<file path="src/rtl/demultiplexeur_tdm_1bitx4_pkg.sv">
// Shared definitions for the 1-bit x4 TDM link (mux and demux ends).
// Holds the default frame geometry, so both ends agree on the frame
// size, and the alignment state encoding of the receive side.
package demultiplexeur_tdm_1bitx4_pkg;

  // Default number of time slots per frame and matching slot-index width.
  localparam int NB_CH_DEF = 4;
  localparam int SEL_W_DEF = 2;

  // Receive-side alignment state: hunting for a marker, or aligned.
  typedef enum logic {
    HUNT   = 1'b0,
    LOCKED = 1'b1
  } align_state_e;

endpackage

</file>
<file path="src/rtl/demultiplexeur_tdm_1bitx4_compteur_slot.sv">
// Slot counter shared by both ends of the TDM link.
// A SEL_W-bit counter that wraps modulo NB_CH, with an increment enable
// and a synchronous load-to-1. The load-to-1 is used when a frame marker
// has just been consumed as slot 0.
// Ports:
//   clk      : rising-edge clock
//   rst_n    : synchronous active-low reset (count returns to 0)
//   inc      : advance the count by one, wrapping at NB_CH
//   load_one : force the count to 1 (has priority over inc)
//   count    : current slot index
//   terminal : high when count == NB_CH-1
module demultiplexeur_tdm_1bitx4_compteur_slot
  import demultiplexeur_tdm_1bitx4_pkg::*;
#(
  parameter int NB_CH = NB_CH_DEF,
  parameter int SEL_W = SEL_W_DEF
) (
  input  logic             clk,
  input  logic             rst_n,
  input  logic             inc,
  input  logic             load_one,
  output logic [SEL_W-1:0] count,
  output logic             terminal
);

  logic [SEL_W-1:0] count_q;
  logic [SEL_W-1:0] count_d;

  // Next count: load-to-1 wins over increment; otherwise hold.
  always_comb begin
    count_d = count_q;
    if (load_one) begin
      count_d = SEL_W'(1);
    end else if (inc) begin
      // NB_CH is a power of two, so natural overflow gives the wrap.
      count_d = count_q + SEL_W'(1);
    end else begin
      count_d = count_q;
    end
  end

  // Count register with synchronous reset.
  always_ff @(posedge clk) begin
    if (!rst_n) begin
      count_q <= {SEL_W{1'b0}};
    end else begin
      count_q <= count_d;
    end
  end

  assign count    = count_q;
  assign terminal = (count_q == SEL_W'(NB_CH - 1));

endmodule

</file>
<file path="src/rtl/demultiplexeur_tdm_1bitx4.sv">
// Receive side of a 4:1 one-bit TDM link.
// Rebuilds the parallel channels from the serial stream of a mux whose
// select rotates 0..NB_CH-1. Aligns on a frame-start marker, captures
// each slot into a shadow register and publishes a complete frame on
// dout together with a one-cycle frame_valid pulse.
// Ports:
//   clk         : rising-edge clock
//   rst_n       : synchronous active-low reset
//   en          : sample strobe, one slot consumed per en=1 cycle
//   sync        : frame-start marker, qualified by en (din is slot 0)
//   din         : serial data
//   slot        : slot the next qualified sample will be written to
//   locked      : frame alignment held
//   dout        : last complete frame, bit k = slot k
//   frame_valid : one-cycle pulse when dout is updated
//   sync_err    : one-cycle pulse when a marker arrives mid-frame
module demultiplexeur_tdm_1bitx4
  import demultiplexeur_tdm_1bitx4_pkg::*;
#(
  parameter int NB_CH = NB_CH_DEF,
  parameter int SEL_W = SEL_W_DEF
) (
  input  logic             clk,
  input  logic             rst_n,
  input  logic             en,
  input  logic             sync,
  input  logic             din,
  output logic [SEL_W-1:0] slot,
  output logic             locked,
  output logic [NB_CH-1:0] dout,
  output logic             frame_valid,
  output logic             sync_err
);

  align_state_e     state_q, state_d;
  logic [NB_CH-1:0] shadow_q, shadow_d;
  logic [NB_CH-1:0] dout_q, dout_d;
  logic             frame_valid_q, frame_valid_d;
  logic             sync_err_q, sync_err_d;

  logic             cnt_inc_s;
  logic             cnt_load_s;
  logic [SEL_W-1:0] slot_s;
  logic             terminal_s;

  demultiplexeur_tdm_1bitx4_compteur_slot #(
    .NB_CH (NB_CH),
    .SEL_W (SEL_W)
  ) u_compteur_slot (
    .clk      (clk),
    .rst_n    (rst_n),
    .inc      (cnt_inc_s),
    .load_one (cnt_load_s),
    .count    (slot_s),
    .terminal (terminal_s)
  );

  // Alignment FSM next-state, slot capture and frame publication.
  always_comb begin
    state_d       = state_q;
    shadow_d      = shadow_q;
    dout_d        = dout_q;
    frame_valid_d = 1'b0;
    sync_err_d    = 1'b0;
    cnt_inc_s     = 1'b0;
    cnt_load_s    = 1'b0;
    if (en) begin
      case (state_q)
        HUNT: begin
          if (sync) begin
            shadow_d[0] = din;
            cnt_load_s  = 1'b1;
            state_d     = LOCKED;
          end else begin
            // Unaligned samples are dropped.
            state_d = HUNT;
          end
        end
        LOCKED: begin
          if (sync && (slot_s != {SEL_W{1'b0}})) begin
            // Marker mid-frame: drop the partial frame and re-align on
            // this sample as slot 0 without going back to hunting.
            sync_err_d  = 1'b1;
            shadow_d[0] = din;
            cnt_load_s  = 1'b1;
          end else begin
            shadow_d[slot_s] = din;
            cnt_inc_s        = 1'b1;
            if (terminal_s) begin
              // Last slot goes straight to dout on the same edge.
              dout_d        = {din, shadow_q[NB_CH-2:0]};
              frame_valid_d = 1'b1;
            end else begin
              dout_d = dout_q;
            end
          end
        end
        default: begin
          state_d = HUNT;
        end
      endcase
    end else begin
      // No strobe: everything holds, pulses drop.
      state_d = state_q;
    end
  end

  // State, shadow and output registers with synchronous reset.
  always_ff @(posedge clk) begin
    if (!rst_n) begin
      state_q       <= HUNT;
      shadow_q      <= {NB_CH{1'b0}};
      dout_q        <= {NB_CH{1'b0}};
      frame_valid_q <= 1'b0;
      sync_err_q    <= 1'b0;
    end else begin
      state_q       <= state_d;
      shadow_q      <= shadow_d;
      dout_q        <= dout_d;
      frame_valid_q <= frame_valid_d;
      sync_err_q    <= sync_err_d;
    end
  end

  assign slot        = slot_s;
  assign locked      = (state_q == LOCKED);
  assign dout        = dout_q;
  assign frame_valid = frame_valid_q;
  assign sync_err    = sync_err_q;

endmodule

</file>
<file path="config.mk">
export PLATFORM = asap7
export DESIGN_NAME = demultiplexeur_tdm_1bitx4
export DESIGN_NICKNAME = d
export VERILOG_FILES = /design/src/rtl/demultiplexeur_tdm_1bitx4_pkg.sv /design/src/rtl/demultiplexeur_tdm_1bitx4_compteur_slot.sv /design/src/rtl/demultiplexeur_tdm_1bitx4.sv
export SDC_FILE = /design/constraint.sdc
export NUM_CORES = 1
export LEC_CHECK = 0
export ABC_AREA = 0
export BUFFER_PORTS_ARGS = -buffer_cell BUFx4_ASAP7_75t_R
export CAP_MARGIN = 20
export CORE_AREA = 1 1 5.1 5.3
export CORNER = TC
export DETAILED_ROUTE_END_ITERATION = 10
export DIE_AREA = 0 0 6.1 6.3
export GPL_TIMING_DRIVEN = 0
export PLACE_DENSITY = 0.76
export SETUP_SLACK_MARGIN = 40.0
export SLEW_MARGIN = 20
export SYNTH_ARGS = -nofsm -noshare
export SYNTH_HDL_FRONTEND = slang
export SYNTH_SLANG_ARGS = --single-unit
</file>
<file path="constraint.sdc">
# times in ps, capacitances in fF
create_clock -name clk -period 610 [get_ports clk]
set_clock_uncertainty 10 [all_clocks]
set_input_delay 61 -clock clk [delete_from_list [all_inputs] [get_ports clk]]
set_output_delay 61 -clock clk [all_outputs]
set_load 1 [all_outputs]
</file>
* Yosys cells after proc, flatten, opt, wreduce, memory -nomap -nowiden
Index checks and enable logic that the tools add are counted.
** Word-level totals
- Word-level logic and storage cells :: 44
- Input bits :: 5
- Output and inout bits :: 9
- Flip-flop bits (word level) :: 13
** Cells by class
- Reduce and logical (&&, ||, !) cells :: 10
- $add $sub $neg :: 1
- Order comparisons :: 2
- Mux-type cells :: 17
- Bitwise gates (word level) :: 4
- Equal/unequal tests :: 2
** Operators with widths (number)
- 1-bit 2-to-1 mux :: 13
- 3-bit AND reduction :: 2
- 4-bit bitwise mux :: 1
- 1-bit NOT :: 4
- 1-bit one-hot mux with 2 select lines :: 2
- 4-bit AND reduction :: 1
- 2-bit nonzero test :: 2
- 4-bit OR reduction :: 1
- 2-bit by 3-bit < comparator with 1-bit output, second input constant :: 1
- 2-bit by 1-bit adder with 2-bit output, second input constant :: 1
- 1-bit demux with 2-bit select :: 1
- 2-bit equality test, second input constant :: 1
- 2-bit by 1-bit >= comparator with 1-bit output, second input constant :: 1
- 1-bit logical AND :: 2
- 2-bit inequality test, second input constant :: 1
- 2-bit AND reduction :: 1
- 2-bit OR reduction :: 1

* Logic depth before layout (Yosys ltp)
Gate-level depths: netlist (run 1).
- Depth after elaboration :: 7
- Mapped depth :: 5
- Depth with buffers taken out :: 4

* By module
A second synthesis (run 1) with hierarchy kept.
** Second synthesis, totals
- Cells, all modules :: 66
- Area total of the unflattened synthesis :: 7.786 µm²
** Modules (own cells, without submodules)
- demultiplexeur_tdm_1bitx4 :: area each 6.342 µm², sequential area each 2.916 µm², instances 1, cells each 54
- demultiplexeur_tdm_1bitx4_compteur_slot :: area each 1.443 µm², sequential area each 0.583 µm², instances 1, cells each 12

* Worst setup path before layout (run 1)
No wires, ideal clock.
- Path kind :: register to register
- From :: register u_compteur_slot.count_q[1] (netlist: u_compteur_slot.count[1])
- To :: register dout_q[0] (netlist: dout[0])
- Path buffers :: 1
- Setup time :: 17.4 ps
- Path slack :: 406.8 ps
- Arrival :: 175.8 ps
- Data required time :: 582.6 ps
- Cell stages (with the launch flop) :: 5
- Period minus slack after synthesis :: 203.2 ps
- Path through :: DFFHQNx1 -> BUFx6f -> OR5x2 -> INVx2 -> OA21x2
** On the way
- Cells in the longest elaborated chain, start to end :: 4
- Elaborated cells between the ends (all ways) :: 5
- Classes of those cells :: eq/ne (1); bitwise (1); reduce/logical (3)
** RTL lines
- start, declared :: RTL line demultiplexeur_tdm_1bitx4_compteur_slot.sv:26 : logic [SEL_W-1:0] count_q;
- start signal, assigned :: RTL line demultiplexeur_tdm_1bitx4_compteur_slot.sv:45 : count_q <= {SEL_W{1'b0}};
- start signal, assigned :: RTL line demultiplexeur_tdm_1bitx4_compteur_slot.sv:47 : count_q <= count_d;
- 2-bit nonzero test :: RTL line demultiplexeur_tdm_1bitx4.sv:80 : if (sync && (slot_s != {SEL_W{1'b0}})) begin
- 1-bit logical AND :: RTL line demultiplexeur_tdm_1bitx4.sv:80
- 1-bit NOT (no source line)
- 4-bit AND reduction (no source line) *
- end signal, assigned :: RTL line demultiplexeur_tdm_1bitx4.sv:113 : dout_q <= {NB_CH{1'b0}};
- end signal, assigned :: RTL line demultiplexeur_tdm_1bitx4.sv:119 : dout_q <= dout_d;
- end, declared :: RTL line demultiplexeur_tdm_1bitx4.sv:37 : logic [NB_CH-1:0] dout_q, dout_d;
Mark *: on every way between the ends. The rest lies on a longest branch, timed or not.
A chain may end at the register's enable or synchronous reset.

* Worst setup path after layout (run 1)
- From :: register u_compteur_slot.count_q[0] (netlist: u_compteur_slot.count[0])
- To :: output port slot[0]
** RTL lines
- end, declared :: RTL line demultiplexeur_tdm_1bitx4.sv:28 : output logic [SEL_W-1:0] slot,
No word-level cell between the ends.

==> results of run 1 <==
[logic make-up after synthesis]
group / synth area share
flip-flops: 0.4528
AND/OR/NAND/NOR: 0.1509
AO/OA/AOI/OAI: 0.2679
buffers and inverters: 0.1283
[per-layer routing]
layer | vias up | share of wire | routed length (um) | global-route usage
M7 | - | 0 | 0 | 0
M6 | 0 | 0 | 0 | 0
M5 | 0 | 0.063 | 7 | 0.03264
M4 | 10 | 0.089 | 10 | 0.02982
M3 | 19 | 0.46 | 51 | 0.07160
M2 | 260 | 0.38 | 42 | 0.08230
M1 | 229 | - | - | -
[placed cells by master (no fill, tap or decap), drive strengths merged]
master  netlist  final
BUF           2     18
AOI21         2      2
AO21          2      2
OA211         3      3
NAND2         5      5
OR3           1      1
OR5           2      2
AND4          1      1
DFFHQN       12     12
AND5          1      1
INV          16     16
NOR2          2      2
OA31          1      1
OA21          9      9
AOI211        1      1
[worst max path at each step]
stage / start / endpoint / slack, ps
finish: u_compteur_slot.count[0]$_SDFFE_PN0P_ / slot[0] / 380
floorplan: u_compteur_slot.count[1]$_SDFFE_PP0P_ / dout[0]$_SDFFE_PN0P_ / 407
global placement: en / dout[2]$_SDFFE_PN0P_ / 378
detailed placement: en / dout[2]$_SDFFE_PN0P_ / 376
global route: u_compteur_slot.count[0]$_SDFFE_PN0P_ / slot[0] / 375
CTS: u_compteur_slot.count[0]$_SDFFE_PN0P_ / slot[0] / 380
[worst max-delay path: cells and delay by family (launching register included)]
family                 cells  cell delay, ps
flip-flops                 1              74
buffers and inverters      2              44
[area by class of cell]
| type | count | area, um^2 |
|---|---|---|
| Buffer | 2 | 0.2333 |
| Timing Repair Buffer | 13 | 1.327 |
| Sequential cell | 12 | 3.499 |
| Inverter | 16 | 0.7582 |
| Clock buffer | 3 | 0.2187 |
| Fill cell | 87 | 6.255 |
| Tap cell | 30 | 0.8748 |
| Multi-Input combinational cell | 30 | 3.237 |
[sequential cells by signal, indices dropped and copies added, names as in the netlist]
signal,cells
shadow_q,3
locked,1
dout,4
frame_valid,1
u_compteur_slot.count,2
sync_err,1
[per-stage QoR]
stage	instance area, um^2	util	power [mW]	std cells
floorplan	7.727	-	0.02849	60
CTS	10.15	0.6187	0.04190	106
finish	10.15	0.6187	0.04163	106
global placement	9.929	0.6053	0.03050	103
detailed placement	9.929	0.6053	0.03055	103
global route	10.15	0.6187	0.04302	106
[power groups by stage]
stage / clock [mW] / combinational (mW) / sequential (mW)
after global placement: 0 / 0.00524 / 0.0253
final: 0.0120 / 0.00525 / 0.0243
after detailed placement: 0 / 0.00528 / 0.0253
after global routing: 0.0131 / 0.00554 / 0.0243
after floorplan: 0 / 0.00327 / 0.0252
after CTS: 0.0123 / 0.00530 / 0.0243
==> impl_metrics.csv, run 1 <==
group,metric,value,unit
timing,rsz0062_at_grt,"no",
power_and_ir_drop,p_leak,9.756,nW
layout,finish.net_count,83,
worst_setup_path,worstPathRequired,539,ps
timing,finalHoldViolCount,0,
logic_synthesis,synth.net_count,65,
timing,setup_viol,0,
logic_synthesis,synth_most_common_cell,"INVx1",
power_and_ir_drop,switching_share,0.2399,
cts,cts_setup_buffers,0,
worst_setup_path,slowest_delay,74,ps
logic_synthesis,ys_seq_area_frac,0.4528,
timing,slew_viol_final,0,
worst_setup_path,ff2ff_path_depth,4,
placed_design,dp_hpwl,95,um
cts,cts_root_buf,"BUFx2",
drt,drtIter0Drc,10,
timing,hold_ws,42.42,ps
grt,grt_pass1_vias,497,
die,die_area,38.43,um^2
logic_synthesis,synth_common_cells,"INVx1, DFFHQNx1, OA21x2",
grt,grt_max_degree,10,
die,io_pins,14,
min_path,hp-start,"en",
timing,fin_crit_sh,0.3764,
logic_synthesis,synthCells,60,
grt,track_usage,0.04313,
logic_synthesis,async_flop_share,0,
worst_setup_path,worstReg2RegStart,"u_compteur_slot.count[1]$_SDFFE_PP0P_",
logic_synthesis,synth_flop_cell,"DFFHQNx1",
die,start_util,0.4711,
timing,timing.final.ws_setup,380.4,ps
logic_synthesis,synth_seq_cells,12,
cts,cts_tree,"built",
worst_setup_path,crit_path_end_kind,"primary output",
layout,diodes,0,
grt,grt_pass1_wl,202,um
layout,drive_above_1_share,0.4605,
placed_design,post-place-ws,375.8,ps
die,die_width,6.100,um
power_and_ir_drop,pwr_density_cell,4103,nW/um^2
drt,drt-total-wl,112,um
worst_setup_path,crit_chain,"INVx2, BUFx4",
layout,synthToLayoutAreaGrowth,31.33,%
logic_synthesis,synth.top_cell.area_share,0.4528,
drt,drc,0,
cts,clock-sinks,12,
worst_setup_path,path_max_fanout,5,
power_and_ir_drop,ir_drop,876.3,uV
die,fp-row-count,15,
run_status,status,"finished, final reports clean",
run,cap_violations,0,
logic_synthesis,netlist_area,7.727,um^2
cts,clk_latency,40,ps
placed_design,globalplace.congestion,0.4918,
power_and_ir_drop,switchingPower,0.009989,mW
cts,cts-buffers-inserted,3,
cts,clkTransAtPathRegs,21,ps
drt,via_per_inst,4.887,
timing,slew-limit-headroom,0.8252,
die,die_h,6.300,um
timing,fmax,4355,MHz
placed_design,io_buffers,13,
drt,wl_per_cell,1.057,um
worst_setup_path,ff2ff_setup_slack,400,ps
min_path,hold_end,"sync_err$_SDFF_PN0_",
worst_setup_path,timing.rr.end,"dout[2]$_SDFFE_PN0P_",
min_path,hold_depth,2,
worst_setup_path,cp.arrival,159,ps
worst_setup_path,slowest_stage,"DFFHQNx1",
timing,tightest_slew,55.92,ps
logic_synthesis,post-synth-top-area-cell,"DFFHQNx1",
logic_synthesis,synthTopCellsByArea,"DFFHQNx1, OA21x2, INVx1",
worst_setup_path,crit_type,"flip-flop to primary output",
cts,clk_path_buf_depth,2,
logic_synthesis,yosysUniqueCellTypes,19,
drt,num_vias,518,
power_and_ir_drop,comb_power_share,0.126,
cts,cts_resized,0,
drt,antenna_left,0,
power_and_ir_drop,p_seq_frac,0.585,
logic_synthesis,syn_area_per_cell,0.1288,um^2
power_and_ir_drop,power_frac_clock,0.289,
worst_setup_path,startpoint_type,"flip-flop",
grt,grt_remaining_overflow,0,
cts,ctsHoldBuffers,0,
die,core,16.40,um^2
timing,post-route-min-period,229.6,ps
cts,ctsHtreeMaxLevel,1,
timing,fin_setup_tns,0,ps
drt,dr.pass1.iters,2,
logic_synthesis,yosysWarnings,1,
min_path,min-delay-path-class,"input pin to flip-flop",
power_and_ir_drop,internal_power,0.03163,mW
No activity file was read; power rests on OpenSTA's default activity.
==> run 2: changes to the inputs <==
CORE_AREA = unset   (was 1 1 5.1 5.3)
CORE_MARGIN = 1   (was unset)
CORE_UTILIZATION = 46   (was unset)
DIE_AREA = unset   (was 0 0 6.1 6.3)
PLACE_DENSITY = 0.77   (was 0.76)
clock period = 190 ps   (was 610 ps; I/O delays follow)
==> run 2 against run 1 <==
  * The flow now finishes with violations (negative setup slack)
  * Power grew to 3.4 times the previous value
  * Setup slack lost 400 ps
  * Combinational power grew to 5.2 times the previous value
  * Critical path depth grew 2
  * Critical endpoint is now dout[2]$_SDFFE_PN0P_
  * Largest cell class is now non-clock buffers
  * Highest routed layer unchanged
==> impl_metrics.csv, run 2 (synthesized netlist as in run 1, its figures left out) <==
group,metric,value,unit
run_status,status,"finished with violations",
run_status,violations,"negative setup slack",
die,die_area,37.19,um^2
worst_setup_path,ff2ff_setup_slack,-21,ps
layout,diodes,0,
worst_setup_path,worstPathRequired,209,ps
timing,post-route-min-period,210.6,ps
grt,grt_pass1_vias,598,
cts,clk_path_buf_depth,2,
placed_design,globalplace.congestion,0.4834,
cts,cts_root_buf,"BUFx2",
layout,synthToLayoutAreaGrowth,57.93,%
timing,fmax,4749,MHz
timing,setup_viol,10,
grt,grt_max_degree,10,
layout,nFillCells,84,
cts,cts-buffers-inserted,3,
layout,drive_above_1_share,0.5806,
drt,via_per_inst,5.190,
power_and_ir_drop,comb_power_share,0.189,
power_and_ir_drop,p_leak,14.32,nW
placed_design,post-place-ws,-22.62,ps
timing,timing.final.ws_setup,-20.56,ps
timing,fin_crit_sh,1.108,
drt,drt-total-wl,154,um
grt,grt_remaining_overflow,0,
timing,slew-limit-headroom,0.8598,
worst_setup_path,crit_path_end_kind,"flip-flop",
cts,clk_latency,39,ps
grt,track_usage,0.05317,
worst_setup_path,path_max_fanout,6,
drt,drc,0,
layout,finish.net_count,100,
worst_setup_path,crit_type,"flip-flop to flip-flop",
timing,fin_setup_tns,-130.3,ps
timing,rsz0062_at_grt,"yes",
cts,ctsHtreeMaxLevel,1,
timing,slew_viol_final,0,
cts,cts_tree,"built",
drt,routed-wl-m3,82,um
layout,final_cell_mix,"INVx1, DFFHQNx1, BUFx3, BUFx6f, OA21x2",
timing,tightest_slew,44.85,ps
min_path,min-delay-path-class,"input pin to flip-flop",
power_and_ir_drop,internal_power,0.1091,mW
cts,clkTransAtPathRegs,21,ps
drt,wl_per_cell,1.273,um
die,die_width,6.098,um
cts,ctsHoldBuffers,0,
placed_design,dp_hpwl,93.40,um
drt,antenna_left,0,
layout,largest_reg_flops,4,
die,start_util,0.5047,
die,die_h,6.098,um
die,io_pins,14,
worst_setup_path,startpoint_type,"flip-flop",
layout,utilization,0.7971,
power_and_ir_drop,p_seq_frac,0.543,
drt,drt-m2-wl,50,um
worst_setup_path,cp.arrival,229,ps
power_and_ir_drop,power_frac_clock,0.268,
die,core,15.31,um^2
placed_design,io_buffers,13,
drt,num_vias,628,
drt,drtIter0Drc,3,
layout,seq_area,3.499,um^2
die,fp-row-count,14,
power_and_ir_drop,pwr_density_cell,11770,nW/um^2
drt,dr.pass1.iters,2,
timing,finalHoldViolCount,0,
layout,multi_input_area,3.251,um^2
drt,wl_m4,18,um
grt,grt_pass1_wl,244,um
cts,clock-sinks,12,
power_and_ir_drop,ir_drop,2853,uV
run,cap_violations,0,
power_and_ir_drop,switching_share,0.2403,
power_and_ir_drop,switchingPower,0.03452,mW
[run 2: changes by cell type in the layout (fill, tap and decap cells not counted), moves of 6 or more]
cell,before,now
BUFx4,13,5
BUFx6f,1,10
BUFx3,1,11
BUFx4f,0,6
[run 2: metal layers]
metal / part of all wire / global-route usage
M7: 0 / 0
M6: 0 / 0
M5: 0.019 / 0.01942
M4: 0.12 / 0.02952
M3: 0.53 / 0.1097
M2: 0.32 / 0.1011
[run 2: area by class of cell]
type,instances,area share
Timing Repair Buffer,30,0.2736
Sequential cell,12,0.2867
Buffer,2,0.02389
Inverter,16,0.06452
Tap cell,28,0.06691
Clock buffer,3,0.01792
Multi-Input combinational cell,30,0.2664
[run 2: path summary, 6_finish.rpt]
| path | startpoint | to | cells past startpoint |
|---|---|---|---|
| hold reg to reg | dout[2]$_SDFFE_PN0P_ | dout[2]$_SDFFE_PN0P_ | 2 |
| setup / recovery | u_compteur_slot.count[1]$_SDFFE_PP0P_ | dout[2]$_SDFFE_PN0P_ | 4 |
| setup reg to reg | u_compteur_slot.count[1]$_SDFFE_PP0P_ | dout[2]$_SDFFE_PN0P_ | 4 |
| hold / removal | sync | sync_err$_SDFF_PN0_ | 2 |
[run 2: stage by stage]
step / cell area (um^2) / hold slack, ps / instances / power [mW]
after floorplan: 7.727 / 18.48 / 60 / 0.09139
after global placement: 9.871 / 49.14 / 101 / 0.09782
after detailed placement: 9.871 / 49.23 / 101 / 0.09797
after CTS: 11.47 / 3.488 / 116 / 0.1413
after global routing: 12.20 / 4.370 / 121 / 0.1474
final: 12.20 / 5.363 / 121 / 0.1436
[run 2: what timing repair did]
item / CTS / global route
pin swaps: 5 / 1
setup buffers: 12 / 5
setup endpoints to repair: 20 / 21
gates resized for setup: 14 / 10
[run 2: power by group through the flow]
stage | clock (mW) | sequential, mW | combinational (mW)
3_5_place_dp | 0 | 0.0811 | 0.0169
2_1_floorplan | 0 | 0.0810 | 0.0104
3_3_place_gp | 0 | 0.0811 | 0.0167
5_1_grt | 0.0412 | 0.0779 | 0.0282
4_1_cts | 0.0392 | 0.0779 | 0.0242
6_report | 0.0385 | 0.0780 | 0.0271
[run 2: worst max-delay path, stage by stage (launching register included)]
cell	delay (ps)
DFFHQNx1	55
BUFx6f	23
OR5x2	68
INVx2	18
OA21x2	24
